[src/rtl/jpeg_bitstream_packer.sv]
// Packs variable-length code fragments MSB-first into bytes, applies JPEG 0xFF->0xFF,0x00
// stuffing, pads the final partial byte with 1s on flush, and hands bytes out on valid/ready.
module jpeg_bitstream_packer #(
    parameter int FIFO_DEPTH  = 4,
    parameter int COUNT_WIDTH = 32
) (
    input  logic                   clock,
    input  logic                   reset,
    input  logic                   in_valid,
    input  logic [7:0]             in_bits,
    input  logic [3:0]             in_nbits,
    output logic                   in_ready,
    input  logic                   flush,
    output logic [7:0]             out_byte,
    output logic                   out_valid,
    input  logic                   out_ready,
    output logic                   flush_done,
    output logic [COUNT_WIDTH-1:0] byte_count
);
    localparam int PW = $clog2(FIFO_DEPTH);
    localparam logic [PW:0] FULL_CNT = (PW+1)'(FIFO_DEPTH);

    typedef enum logic [1:0] {S_RUN, S_PAD, S_DRAIN} state_t;

    state_t        state;
    logic [15:0]   acc;
    logic [3:0]    acc_cnt;
    logic [7:0]    fifo_mem [FIFO_DEPTH];
    logic [PW-1:0] wr_ptr, rd_ptr;
    logic [PW:0]   fifo_cnt;
    logic          stuff_pending;

    logic [3:0]  n_eff, pad_n, cnt_base;
    logic [15:0] in_mask, frag, pad_mask;
    logic [7:0]  ext_byte;
    logic        fifo_full, fifo_empty, extract, accept;
    logic        out_hs, take, stuff_next, pop;

    always_comb begin
        n_eff      = (in_nbits > 4'd8) ? 4'd8 : in_nbits;
        in_mask    = (16'd1 << n_eff) - 16'd1;
        frag       = {8'h00, in_bits} & in_mask;
        fifo_full  = (fifo_cnt == FULL_CNT);
        fifo_empty = (fifo_cnt == '0);
        extract    = (acc_cnt >= 4'd8) && !fifo_full;
        // Oldest valid bit sits at acc[acc_cnt-1]; take the top 8 valid bits.
        ext_byte   = 8'(acc >> (acc_cnt - 4'd8));
        cnt_base   = extract ? (acc_cnt - 4'd8) : acc_cnt;
        pad_n      = 4'd8 - acc_cnt;
        pad_mask   = (16'd1 << pad_n) - 16'd1;
        in_ready   = !reset && (state == S_RUN) && ((acc_cnt < 4'd8) || extract);
        accept     = in_valid && in_ready;
        out_hs     = out_valid && out_ready;
        take       = !out_valid || out_ready;
        stuff_next = out_hs && !stuff_pending && (out_byte == 8'hFF);
        pop        = take && !stuff_next && !fifo_empty;
    end

    // Accumulator and flush sequencing
    always_ff @(posedge clock or posedge reset) begin
        if (reset) begin
            state      <= S_RUN;
            acc        <= '0;
            acc_cnt    <= '0;
            flush_done <= 1'b0;
        end else begin
            flush_done <= 1'b0;
            acc_cnt    <= cnt_base;
            if (accept) begin
                acc     <= (acc << n_eff) | frag;
                acc_cnt <= cnt_base + n_eff;
            end
            case (state)
                S_RUN: if (flush) state <= S_PAD;
                S_PAD: begin
                    // No accept or extract can coincide here: in_ready=0 and acc_cnt<8.
                    if (acc_cnt < 4'd8) begin
                        if (acc_cnt != 4'd0) begin
                            acc     <= (acc << pad_n) | pad_mask;
                            acc_cnt <= 4'd8;
                        end
                        state <= S_DRAIN;
                    end
                end
                S_DRAIN: begin
                    if ((acc_cnt == 4'd0) && fifo_empty && !out_valid) begin
                        flush_done <= 1'b1;
                        state      <= S_RUN;
                    end
                end
                default: state <= S_RUN;
            endcase
        end
    end

    always_ff @(posedge clock) begin
        if (extract) fifo_mem[wr_ptr] <= ext_byte;
    end

    always_ff @(posedge clock or posedge reset) begin
        if (reset) begin
            wr_ptr   <= '0;
            rd_ptr   <= '0;
            fifo_cnt <= '0;
        end else begin
            if (extract) wr_ptr <= wr_ptr + PW'(1);
            if (pop)     rd_ptr <= rd_ptr + PW'(1);
            case ({extract, pop})
                2'b10:   fifo_cnt <= fifo_cnt + (PW+1)'(1);
                2'b01:   fifo_cnt <= fifo_cnt - (PW+1)'(1);
                default: fifo_cnt <= fifo_cnt;
            endcase
        end
    end

    // Output holding register; a delivered 0xFF is followed by an inserted 0x00.
    always_ff @(posedge clock or posedge reset) begin
        if (reset) begin
            out_valid     <= 1'b0;
            out_byte      <= '0;
            stuff_pending <= 1'b0;
            byte_count    <= '0;
        end else begin
            if (out_hs) byte_count <= byte_count + COUNT_WIDTH'(1);
            if (take) begin
                if (stuff_next) begin
                    out_byte      <= 8'h00;
                    stuff_pending <= 1'b1;
                    out_valid     <= 1'b1;
                end else if (!fifo_empty) begin
                    out_byte      <= fifo_mem[rd_ptr];
                    stuff_pending <= 1'b0;
                    out_valid     <= 1'b1;
                end else begin
                    stuff_pending <= 1'b0;
                    out_valid     <= 1'b0;
                end
            end
        end
    end
endmodule

[config.mk]
export PLATFORM = asap7
export DESIGN_NAME = jpeg_bitstream_packer
export DESIGN_NICKNAME = d
export VERILOG_FILES = /design/src/rtl/jpeg_bitstream_packer.sv
export SDC_FILE = /design/constraint.sdc
export NUM_CORES = 1
export LEC_CHECK = 0
export ABC_AREA = 1
export BUFFER_PORTS_ARGS = -buffer_cell BUFx3_ASAP7_75t_R
export CAP_MARGIN = 10
export CORE_ASPECT_RATIO = 0.9
export CORE_UTILIZATION = 57
export CORNER = TC
export CTS_BUF_LIST = BUFx8_ASAP7_75t_R
export DETAILED_ROUTE_END_ITERATION = 7
export PLACE_DENSITY = 0.79
export SYNTH_ARGS = -nofsm -noshare
export SYNTH_HDL_FRONTEND = slang
export SYNTH_SLANG_ARGS = --single-unit
[constraint.sdc]
# times in ps, capacitances in fF
create_clock -name clock -period 450 [get_ports clock]
set_input_delay 67.5 -clock clock [delete_from_list [all_inputs] [get_ports clock]]
set_output_delay 67.5 -clock clock [all_outputs]
set_load 1 [all_outputs]
After elaboration in Yosys (flattened, before gate mapping) --
Memory sizes are Yosys's and may differ from the RTL's. Cells that the tools add are included.
Storage, ports and cells: register bits 72, bits in latches 0, bits in writable memories 32, ROM bits 0, input port bits 17, output and inout port bits 43, logic and storage cells 93, memories kept 1
Memory list:
- fifo_mem | words 4, width 8, read ports 1, clocked after memory_dff 0, wr ports 1, RTL line 28 | logic [7:0] fifo_mem [FIFO_DEPTH];
Operators by class: add/subtract/negate cells 10, multipliers 0, div/mod/pow operators 0, magnitude comparators 3, equal/unequal tests 10, shifts and indexed selects 5, mux-type cells 24, bitwise logic cells 3, reduce and logical (&&, ||, !) cells 26
Operator list (number):
- 16-bit 2-to-1 mux | 4
- 32-bit by 1-bit adder with 32-bit output, second input constant | 1
- 16-bit bitwise OR | 2
- 1-bit by 4-bit << shifter with 16-bit output, first input constant | 2
- 16-bit by 4-bit << shifter with 16-bit output | 2
- 16-bit by 1-bit subtractor with 16-bit output, second input constant | 2
- 4-bit 2-to-1 mux | 6
- 8-bit by 16-bit bitwise AND with 16-bit output | 1
- 8-bit 2-to-1 mux | 2
- 16-bit by 4-bit >> shifter with 8-bit output | 1
- 1-bit logical AND | 11
- 8-bit equality test, second input constant | 1
- 1-bit 2-to-1 mux | 7
- 1-bit zero test | 6
- 2-bit 2-to-1 mux | 3
- 2-bit != test, second input constant | 3
- 2-bit case mux with 3 select lines | 1
- 3-bit case mux with 2 select lines | 1
- 2-bit by 1-bit adder with 2-bit output, second input constant | 2
- 4-bit adder | 1
- 2-bit by 1-bit equality test with 1-bit output, second input constant | 2
- 2-bit equality test, second input constant | 2
- 4-bit >= comparator, second input constant | 1
- 4-bit greater-than comparator, second input constant | 1
- other kinds (15) | 16

Logic depth before layout (Yosys ltp) --
Gate-level depths: netlist (run 1).
word-level depth 10, gate-level depth with buffers 11

Worst setup path after synthesis (run 1) --
No wires, ideal clock.
path type input port to flip-flop, start input port reset, end register acc[8], setup time 24.7 ps, data arrival time 465.4 ps, path slack -40.1 ps, stages 7, path buffers 1, cells stage by stage INVx1 > AND3x1 > BUFx4f > AOI21x1 > INVx5 > OAI22x1 > AOI21x1
Between the ends: longest elaborated chain between the ends 8
RTL lines:
- start: declaration | RTL line 8 | input logic reset,
- 1-bit zero test (no line) (*)
- 1-bit logical AND (*) (2 in series) | RTL line 51 | in_ready = !reset && (state == S_RUN) && ((acc_cnt < 4'd8) || extract);
- via in_ready | RTL line 12 | output logic in_ready,
- 1-bit logical AND (*) | RTL line 52 | accept = in_valid && in_ready;
- 16-bit 2-to-1 mux (*) | RTL line 69 | if (accept) begin
- 16-bit 2-to-1 mux | RTL line 78 | if (acc_cnt != 4'd0) begin
- 16-bit 2-to-1 mux | RTL line 77 | if (acc_cnt < 4'd8) begin
- 16-bit 2-to-1 mux (*) | RTL line 73 | case (state)
- end signal: assignment | RTL line 70 | acc <= (acc << n_eff) | frag;
- end signal: assignment | RTL line 79 | acc <= (acc << pad_n) | pad_mask;
- end: declaration | RTL line 26 | logic [15:0] acc;
Mark *: on every way through the listed nets, which the timed path passes. The rest lies on a longest branch. A chain may end at the register's enable or synchronous reset.

Worst setup path in the final report (run 1) --
start register acc_cnt[3], end register acc[3]
Between the ends: longest elaborated chain between the ends 9
RTL lines:
- start: declaration | RTL line 27 | logic [3:0] acc_cnt;
- start signal: assignment | RTL line 68 | acc_cnt <= cnt_base;
- start signal: assignment | RTL line 71 | acc_cnt <= cnt_base + n_eff;
- branches (longest 8 deep; another with 16-bit by 1-bit subtractor with 16-bit output)
- 16-bit 2-to-1 mux (*) | RTL line 73
Every way passes the cells marked *.

==> metrics.csv, run 1 <==
metric,value,unit
min-delay worst type,in -> reg,
CTS Buf Count,9,
top cell type's share of synthesized area,0.249,
"FF+latch count, synth",104,
Root Buffer,BUFx8,
htree depth,3,
Synth area leaders,"DFFASRHQNx1 25%, NOR2x1 11%, DFFHQNx1 8.5%",
top routing layer used,M5,
WP data arrival,407,ps
post-route insts no fill,1101,
fmax,2.69,GHz
maxcap violations,0,
Die Y-Extent,15.2,microns
ys async rst share,0.692,
CP Cell Sequence,"INVx2, AO21x2, NOR2x2, AOI21x1, INVx5, OA21x2, OAI21x1",
Final ANT Viol Nets,0,
Total Wirelength,2.12,mm
clock slew at reported path FFs,20,ps
"area leader, netlist",DFFASRHQNx1,
largest net degree at the start of global routing,73,
WHS Path Cells,2,
vias,7835,
# hold bufs at CTS,0,
area of the multi-input gates,63.2,sq um
Filler cells,989,
drt pass-1 iters,4,
Final nets,1018,
CTS tree,done,
Gate Count Post-Synth,888,
"Endpoint, Worst Hold",out_valid,
worst slack at placement,85.3,ps
Worst Clk Skew,3.96,ps
Least-Margin Pin Slew,218,ps
diodes inserted,0,
DR WL M3,991,microns
width of the chip,16.6,microns
Iter 0 DRT Violations,177,
Placed Cells,1085,
final core utilization,0.637,
type of the worst setup path,reg -> reg,
CTS max path bufs,2,
Starting Density,0.581,
Reg2Reg Depth,7,
core box area,189,sq um
routed len/inst,1.92,microns
placed cell areas,118,sq um
Tcrit/Tclk final,0.826,
reg-to-reg endpoint,acc[3],
Placer Congestion,0.596,
hold path startpoint,out_ready,
global-route wire length before repair,3.42,mm
R2R setup slack,78,ps
Worst setup SP type,flop,
dpl hpwl,1.65,mm
P per Cell Area,15300,nW/um^2
CTS Sinks,104,
DR WL M4,202,microns
Global Route Usage Sum,0.104,
yosys warns,1,
Max Slew Vio Count,0,
R2R Path Start,acc_cnt[3],
layout cell share with drive strength beyond 1,0.202,
compound-gate portion of the synthesized area,0.272,
status,finished clean,
port buffer count,59,
"Hold Violations, Final",0,
"Top FF cell, synth",DFFASRHQNx1,
number of I/O pins,60,
post-synthesis adder-cell area fraction,0.00186,
Critical Path Max Stage Delay,102,ps
Synth top cells by count,"135 x NOR2x1, 123 x INVx1, 103 x AO21x1",
fin area,120,sq um
simple-gate area share of the yosys netlist,0.251,
CP required,485,ps
critical-path maximum fanout,10,
Mapped Area,110,sq um
synth-to-layout area growth,9.70,%
slew margin rel.,0.318,
row count,48,
xor and xnor area share after synthesis,0.0512,
Leak,86.9,nW
"Slowest-stage cell, CP",DFFASRHQNx1,
sequential share of the synthesized area,0.334,
GRT overflow,0,
post-CTS setup buffers,0,
unique cell type count in the Yosys netlist,40,
post-cts sizing count,0,
Setup TNS,0,ps
die area,252,sq um
Total Power,1.84,mW
largest family of logic cells by synthesized area,compound AO/OA/AOI/OAI gates,
"count leader, synth",NOR2x1,
number of global-route vias before repair,6917,
Max VDD drop,4220,uV
Final Setup Violations,0,
kind of end point of the critical path,flop,
FF+latch area,36.6,sq um
vias per cell,7.12,
# DRC,0,
RSZ-0062 raised after global routing,false,
M2 WL,873,microns
worst hold slack,22.7,ps
worst-skew pair later-pin latency,57,ps
syn_area_per_cell,0.124,sq um
Final min period,372,ps
fin worst setup slack,78.2,ps
## worst max-delay path by stage
stage	end	start	slack [ps]	cells after the start
floorplan	acc[8]	reset	84	7
global placement	acc[3]	acc_cnt[3]	86	7
detailed placement	acc[3]	acc_cnt[3]	85	7
CTS	acc[3]	acc_cnt[3]	85	7
global route	acc[3]	acc_cnt[3]	69	7
finish	acc[3]	acc_cnt[3]	78	7
## power breakdown
group	internal [mW]	switching, mW
sequential	0.423	0.104
combinational	0.466	0.672
clock	0.0760	0.101
total	0.965	0.877
## cell usage in the layout, fill, tap and decap left out, drive strengths merged, types with 31 or more instances in the layout
cell type and instances:
TIEHI 72, AOI21 68, OAI21 41, NOR2 138, NAND2 66, AND2 31
INV 139, BUF 79, DFFHQN 32, XOR2 34, DFFASRHQN 72, AO21 105
## area by class of cell
type,instances,share of cell area
Clock buffer,9,0.0131
Clock inverter,7,0.00666
Inverter,133,0.0504
Multi-Input combinational cell,610,0.525
Sequential cell,104,0.304
Tap cell,96,0.0233
Tie cell,72,0.0262
Timing Repair Buffer,70,0.0509
## sequential cells by signal (all words and copies together) (netlist names), 3 cells and up
signal	cells
out_byte	8
byte_count	32
fifo_mem	32
acc	16
acc_cnt	4
fifo_cnt	3
## per-layer routing
layer / vias to the layer above / global-route usage
M1: 3042 / -
M2: 4284 / 0.264
M3: 455 / 0.196
M4: 54 / 0.0240
M5: 0 / 0.0211
M6: 0 / 0
M7: - / 0
## cells by family (layout without fill, tap and decap cells)
group,Yosys count,in the layout
simple gates,296,296
compound gates,278,278
buf+inv,173,219
flops,104,104
xor+xnor,35,35
fa+ha+maj,1,1
other cells,1,72
## worst max-delay path: cells and delay by family (launching register included)
family | cells | cell delay, ps
AOI/OAI and AO/OA | 4 | 132
buffers and inverters | 2 | 84
DFF | 1 | 102
and+or+nand+nor | 1 | 22
Power figures use the tool's default switching activity.
==> run 2, diff against run 1 <==
--- a/config.mk
+++ b/config.mk
@@ -9,11 +9,11 @@
 export BUFFER_PORTS_ARGS = -buffer_cell BUFx3_ASAP7_75t_R
 export CAP_MARGIN = 10
 export CORE_ASPECT_RATIO = 0.9
-export CORE_UTILIZATION = 57
+export CORE_UTILIZATION = 63
 export CORNER = TC
 export CTS_BUF_LIST = BUFx8_ASAP7_75t_R
 export DETAILED_ROUTE_END_ITERATION = 7
-export PLACE_DENSITY = 0.79
+export PLACE_DENSITY = 0.83
 export SYNTH_ARGS = -nofsm -noshare
 export SYNTH_HDL_FRONTEND = slang
 export SYNTH_SLANG_ARGS = --single-unit
==> constraint.sdc (replaced) <==
# times in ps, capacitances in fF
create_clock -name clock -period 370 [get_ports clock]
set_input_delay 55.5 -clock clock [delete_from_list [all_inputs] [get_ports clock]]
set_output_delay 55.5 -clock clock [all_outputs]
set_load 1 [all_outputs]
==> run 2 against run 1 <==
  * Sequential power increased by 19%
  * Non-clock buffer count increased by 7
  * First-iteration DRC count increased by 12%
  * Die area decreased by 8.4%
  * Register-to-register slack got worse by 40 ps
  * Wire length increased by 2.6%
  * Flip-flop and latch count unchanged
==> metrics.csv, run 2 (synthesis results as in run 1) <==
metric,value,unit
status,finished clean,
min-delay worst type,in -> reg,
Setup TNS,0,ps
worst slack at placement,43.5,ps
Final nets,1025,
slew margin rel.,0.328,
CP required,409,ps
R2R setup slack,38,ps
most frequent cells in the layout,"135 x NOR2x1, 124 x INVx1, 103 x AO21x1",
CTS Sinks,104,
P per Cell Area,18800,nW/um^2
Starting Density,0.636,
fin area,121,sq um
Iter 0 DRT Violations,199,
Filler cells,968,
Reg2Reg Depth,9,
hold path startpoint,out_ready,
WHS Path Cells,2,
Worst Clk Skew,3.87,ps
post-cts sizing count,0,
Die Y-Extent,14.5,microns
fin worst setup slack,38.1,ps
Global Route Usage Sum,0.118,
R2R Path Start,byte_count[2],
post-CTS setup buffers,0,
routed len/inst,1.97,microns
largest net degree at the start of global routing,73,
type of the worst setup path,reg -> reg,
die area,231,sq um
Least-Margin Pin Slew,215,ps
worst hold slack,10.3,ps
htree depth,3,
diodes inserted,0,
"Hold Violations, Final",0,
worst-skew pair later-pin latency,57,ps
sw frac,0.475,
synth-to-layout area growth,10.0,%
CTS Buf Count,9,
Placer Congestion,0.588,
critical-path maximum fanout,5,
final core utilization,0.700,
drt pass-1 iters,4,
row count,46,
cell-internal power,1.19,mW
Seq pwr share,0.276,
# hold bufs at CTS,0,
Worst setup SP type,flop,
Max Slew Vio Count,0,
biggest regs,"byte_count x32, fifo_mem x32, acc x16",
maxcap violations,0,
Total Wirelength,2.17,mm
Max VDD drop,6050,uV
"commonest non-fill, non-tap cell in the layout",NOR2x1,
net switching power,1.08,mW
number of global-route vias before repair,7084,
placed cell areas,119,sq um
WP data arrival,371,ps
proportion of power drawn by combinational gates,0.629,
global-route wire length before repair,3.50,mm
CTS tree,done,
Root Buffer,BUFx8,
Final Setup Violations,0,
core box area,172,sq um
kind of end point of the critical path,flop,
Tcrit/Tclk final,0.897,
fmax,3.01,GHz
reg-to-reg endpoint,byte_count[22],
Final min period,332,ps
Leak,87.9,nW
vias,7992,
CTS max path bufs,2,
dpl hpwl,1.69,mm
# DRC,0,
Final ANT Viol Nets,0,
vias per cell,7.24,
layout cell share with drive strength beyond 1,0.207,
clock slew at reported path FFs,20,ps
clock network fraction of design power,0.095,
width of the chip,15.9,microns
GRT overflow,0,
number of I/O pins,60,
port buffer count,59,
"Endpoint, Worst Hold",out_valid,
RSZ-0062 raised after global routing,false,
==> run 2: cell types whose count changed in the layout (fill, tap and decap cells not counted), sizes merged <==
cell | before | now
BUF | 79 | 87
CKINVDC | 1 | 0
==> run 2: area by class of cell <==
type	instances	area [sq um]	area share
Tap cell	92	2.68	0.0222
Tie cell	72	3.15	0.0261
Clock buffer	10	1.75	0.0145
Clock inverter	6	0.452	0.00374
Multi-Input combinational cell	610	63.2	0.524
Inverter	133	6.07	0.0502
Timing Repair Buffer	77	6.79	0.0563
Sequential cell	104	36.6	0.303
==> run 2: worst max path at each step <==
| stage | from | to | slack [ps] |
|---|---|---|---|
| 6_report | byte_count[2] | byte_count[22] | 38 |
| 5_1_grt | acc_cnt[1] | acc[4] | 29 |
| 4_1_cts | byte_count[2] | byte_count[22] | 39 |
| 3_5_place_dp | byte_count[2] | byte_count[22] | 43 |
| 3_3_place_gp | acc_cnt[1] | acc[5] | 47 |
| 2_1_floorplan | reset | acc[8] | 16 |
==> run 2: metrics by stage <==
stage                     total power [mW]  cells
after CTS                             2.26   1104
final                                 2.27   1104
after global routing                  2.35   1104
after detailed placement              2.05   1088
after floorplan                       1.88    959
after global placement                2.04   1088
==> run 2: critical path, stage by stage (launching register included) <==
cell and delay, ps:
DFFASRHQNx1 79, NOR2x1 28, NAND2x1 20, NOR2x1 30, NAND2x2 30, NOR2x2 21, NAND2x2 21, NOR2x1 21
AND2x2 29, XOR2x2 33
==> run 2: power by group through the flow <==
| stage | combinational (mW) | clock, mW | sequential, mW |
|---|---|---|---|
| finish | 1.43 | 0.215 | 0.626 |
| global route | 1.49 | 0.225 | 0.632 |
| CTS | 1.42 | 0.216 | 0.624 |
| detailed placement | 1.41 | 0 | 0.634 |
| global placement | 1.40 | 0 | 0.634 |
| floorplan | 1.28 | 0 | 0.603 |
==> run 2: routing by layer <==
| metal | up-vias | wire [microns] | GRT usage |
|---|---|---|---|
| M1 | 3056 | - | - |
| M2 | 4287 | 808 | 0.306 |
| M3 | 604 | 1030 | 0.223 |
| M4 | 43 | 292 | 0.0290 |
| M5 | 2 | 34 | 0.0185 |
| M6 | 0 | 1 | 0 |
| M7 | - | 0 | 0 |
==> run 3, diff against run 2 <==
--- a/config.mk
+++ b/config.mk
@@ -11,7 +11,7 @@
 export CORE_ASPECT_RATIO = 0.9
 export CORE_UTILIZATION = 63
 export CORNER = TC
-export CTS_BUF_LIST = BUFx8_ASAP7_75t_R
+export CTS_BUF_LIST = BUFx2_ASAP7_75t_R
 export DETAILED_ROUTE_END_ITERATION = 7
 export PLACE_DENSITY = 0.83
 export SYNTH_ARGS = -nofsm -noshare
==> run 3 against run 2 <==
  * Count of clock-buffer cells in the layout rose by 1
  * Worst hold slack worse by 5.6 ps
  * Total power is 3.1% lower
  * Critical path type is now reg -> out
  * Combinational power about the same
  * Clock power shrank 30%
  * Maximum frequency fell by 4.2%
  * Clock skew rose by 4.8 ps
  * Die area is the same
  * First-iteration DRC count decreased by 3.0%
  * Cell count grew 0.36%
  * Wire length down 0.74%
  * Largest power group unchanged
==> metrics.csv, run 3 (synthesis results as in run 1) <==
metric,value,unit
status,finished clean,
layout cell share with drive strength beyond 1,0.211,
fin worst setup slack,23.6,ps
RSZ-0062 raised after global routing,false,
Root Buffer,BUFx2,
CTS Sinks,104,
# DRC,0,
worst setup path startpoint,fifo_cnt[0],
fin area,120,sq um
worst-skew pair later-pin latency,76,ps
Total Wirelength,2.16,mm
Max VDD drop,5460,uV
post-CTS setup buffers,0,
reg-to-reg endpoint,byte_count[22],
P per Cell Area,18300,nW/um^2
type of the worst setup path,reg -> out,
drt pass-1 iters,6,
fmax,2.89,GHz
CP required,315,ps
critical-path maximum fanout,4,
Max Slew Vio Count,0,
core box area,172,sq um
biggest regs,"byte_count x32, fifo_mem x32, acc x16",
Final ANT Viol Nets,0,
worst slack at placement,43.5,ps
post-route insts no fill,1108,
Worst Clk Skew,8.67,ps
"Hold Violations, Final",0,
WP data arrival,291,ps
min-delay worst type,in -> reg,
Tcrit/Tclk final,0.936,
kind of end point of the critical path,output port,
Die Y-Extent,14.5,microns
diodes inserted,0,
vias per cell,7.24,
final core utilization,0.696,
Placer Congestion,0.588,
global-route wire length before repair,3.48,mm
Global Route Usage Sum,0.117,
Leak,86.5,nW
CTS tree,done,
slew margin rel.,0.325,
post-cts sizing count,0,
dpl hpwl,1.69,mm
Final Setup Violations,0,
largest net degree at the start of global routing,73,
Final nets,1029,
row count,46,
vias,8019,
Total Power,2.20,mW
htree depth,3,
Starting Density,0.636,
most frequent cells in the layout,"135 x NOR2x1, 123 x INVx1, 103 x AO21x1",
Worst setup SP type,flop,
CTS Buf Count,9,
Critical Path End,in_ready,
routed len/inst,1.94,microns
Setup TNS,0,ps
synth-to-layout area growth,9.41,%
number of global-route vias before repair,7085,
Final min period,346,ps
number of I/O pins,60,
Placed Cells,1088,
CTS max path bufs,2,
R2R setup slack,33,ps
GRT overflow,0,
Least-Margin Pin Slew,216,ps
clock slew at reported path FFs,50,ps
R2R Path Start,byte_count[2],
Iter 0 DRT Violations,193,
width of the chip,15.9,microns
placed cell areas,119,sq um
port buffer count,59,
Reg2Reg Depth,9,
die area,231,sq um
# hold bufs at CTS,4,
worst hold slack,4.68,ps
maxcap violations,0,
"commonest non-fill, non-tap cell in the layout",NOR2x1,
-- run 3: worst max-delay path, stage by stage, from the launching register on --
cell,delay [ps]
DFFASRHQNx1,84
NAND2x1,30
OR3x1,28
AND3x1,45
BUFx3,27
-- run 3: worst min-delay path by stage --
stage | from | end | slack, ps | cells after the start
finish | in_bits[7] | acc[7] | 5 | 4
global route | in_bits[7] | acc[7] | 0.7 | 4
CTS | in_nbits[3] | acc[8] | 4 | 3
detailed placement | byte_count[16] | byte_count[16] | 58 | 1
global placement | byte_count[16] | byte_count[16] | 58 | 1
floorplan | out_ready | out_valid | 52 | 1
-- run 3: routing by layer --
layer  wire [microns]  vias up  track usage
M4                290       50       0.0306
M2                802     4304        0.303
M3               1030      599        0.223
M1                  -     3064            -
M7                  0        -            0
M6                  1        0            0
M5                 34        2       0.0160
-- run 3: where the power goes --
group	switching, mW	internal (mW)
registers	0.110	0.511
clock network	0.113	0.0366
logic	0.849	0.578
total	1.07	1.13
-- run 3: final cells by class --
| cell class | instances | area (sq um) |
|---|---|---|
| multi-input combinational | 610 | 63.2 |
| fill | 973 | 52.3 |
| sequential | 104 | 36.6 |
| timing repair buffer | 81 | 7.09 |
| inverter | 133 | 6.07 |
| tie | 72 | 3.15 |
| tap | 92 | 2.68 |
| clock buffer | 11 | 0.802 |
| clock inverter | 5 | 0.408 |
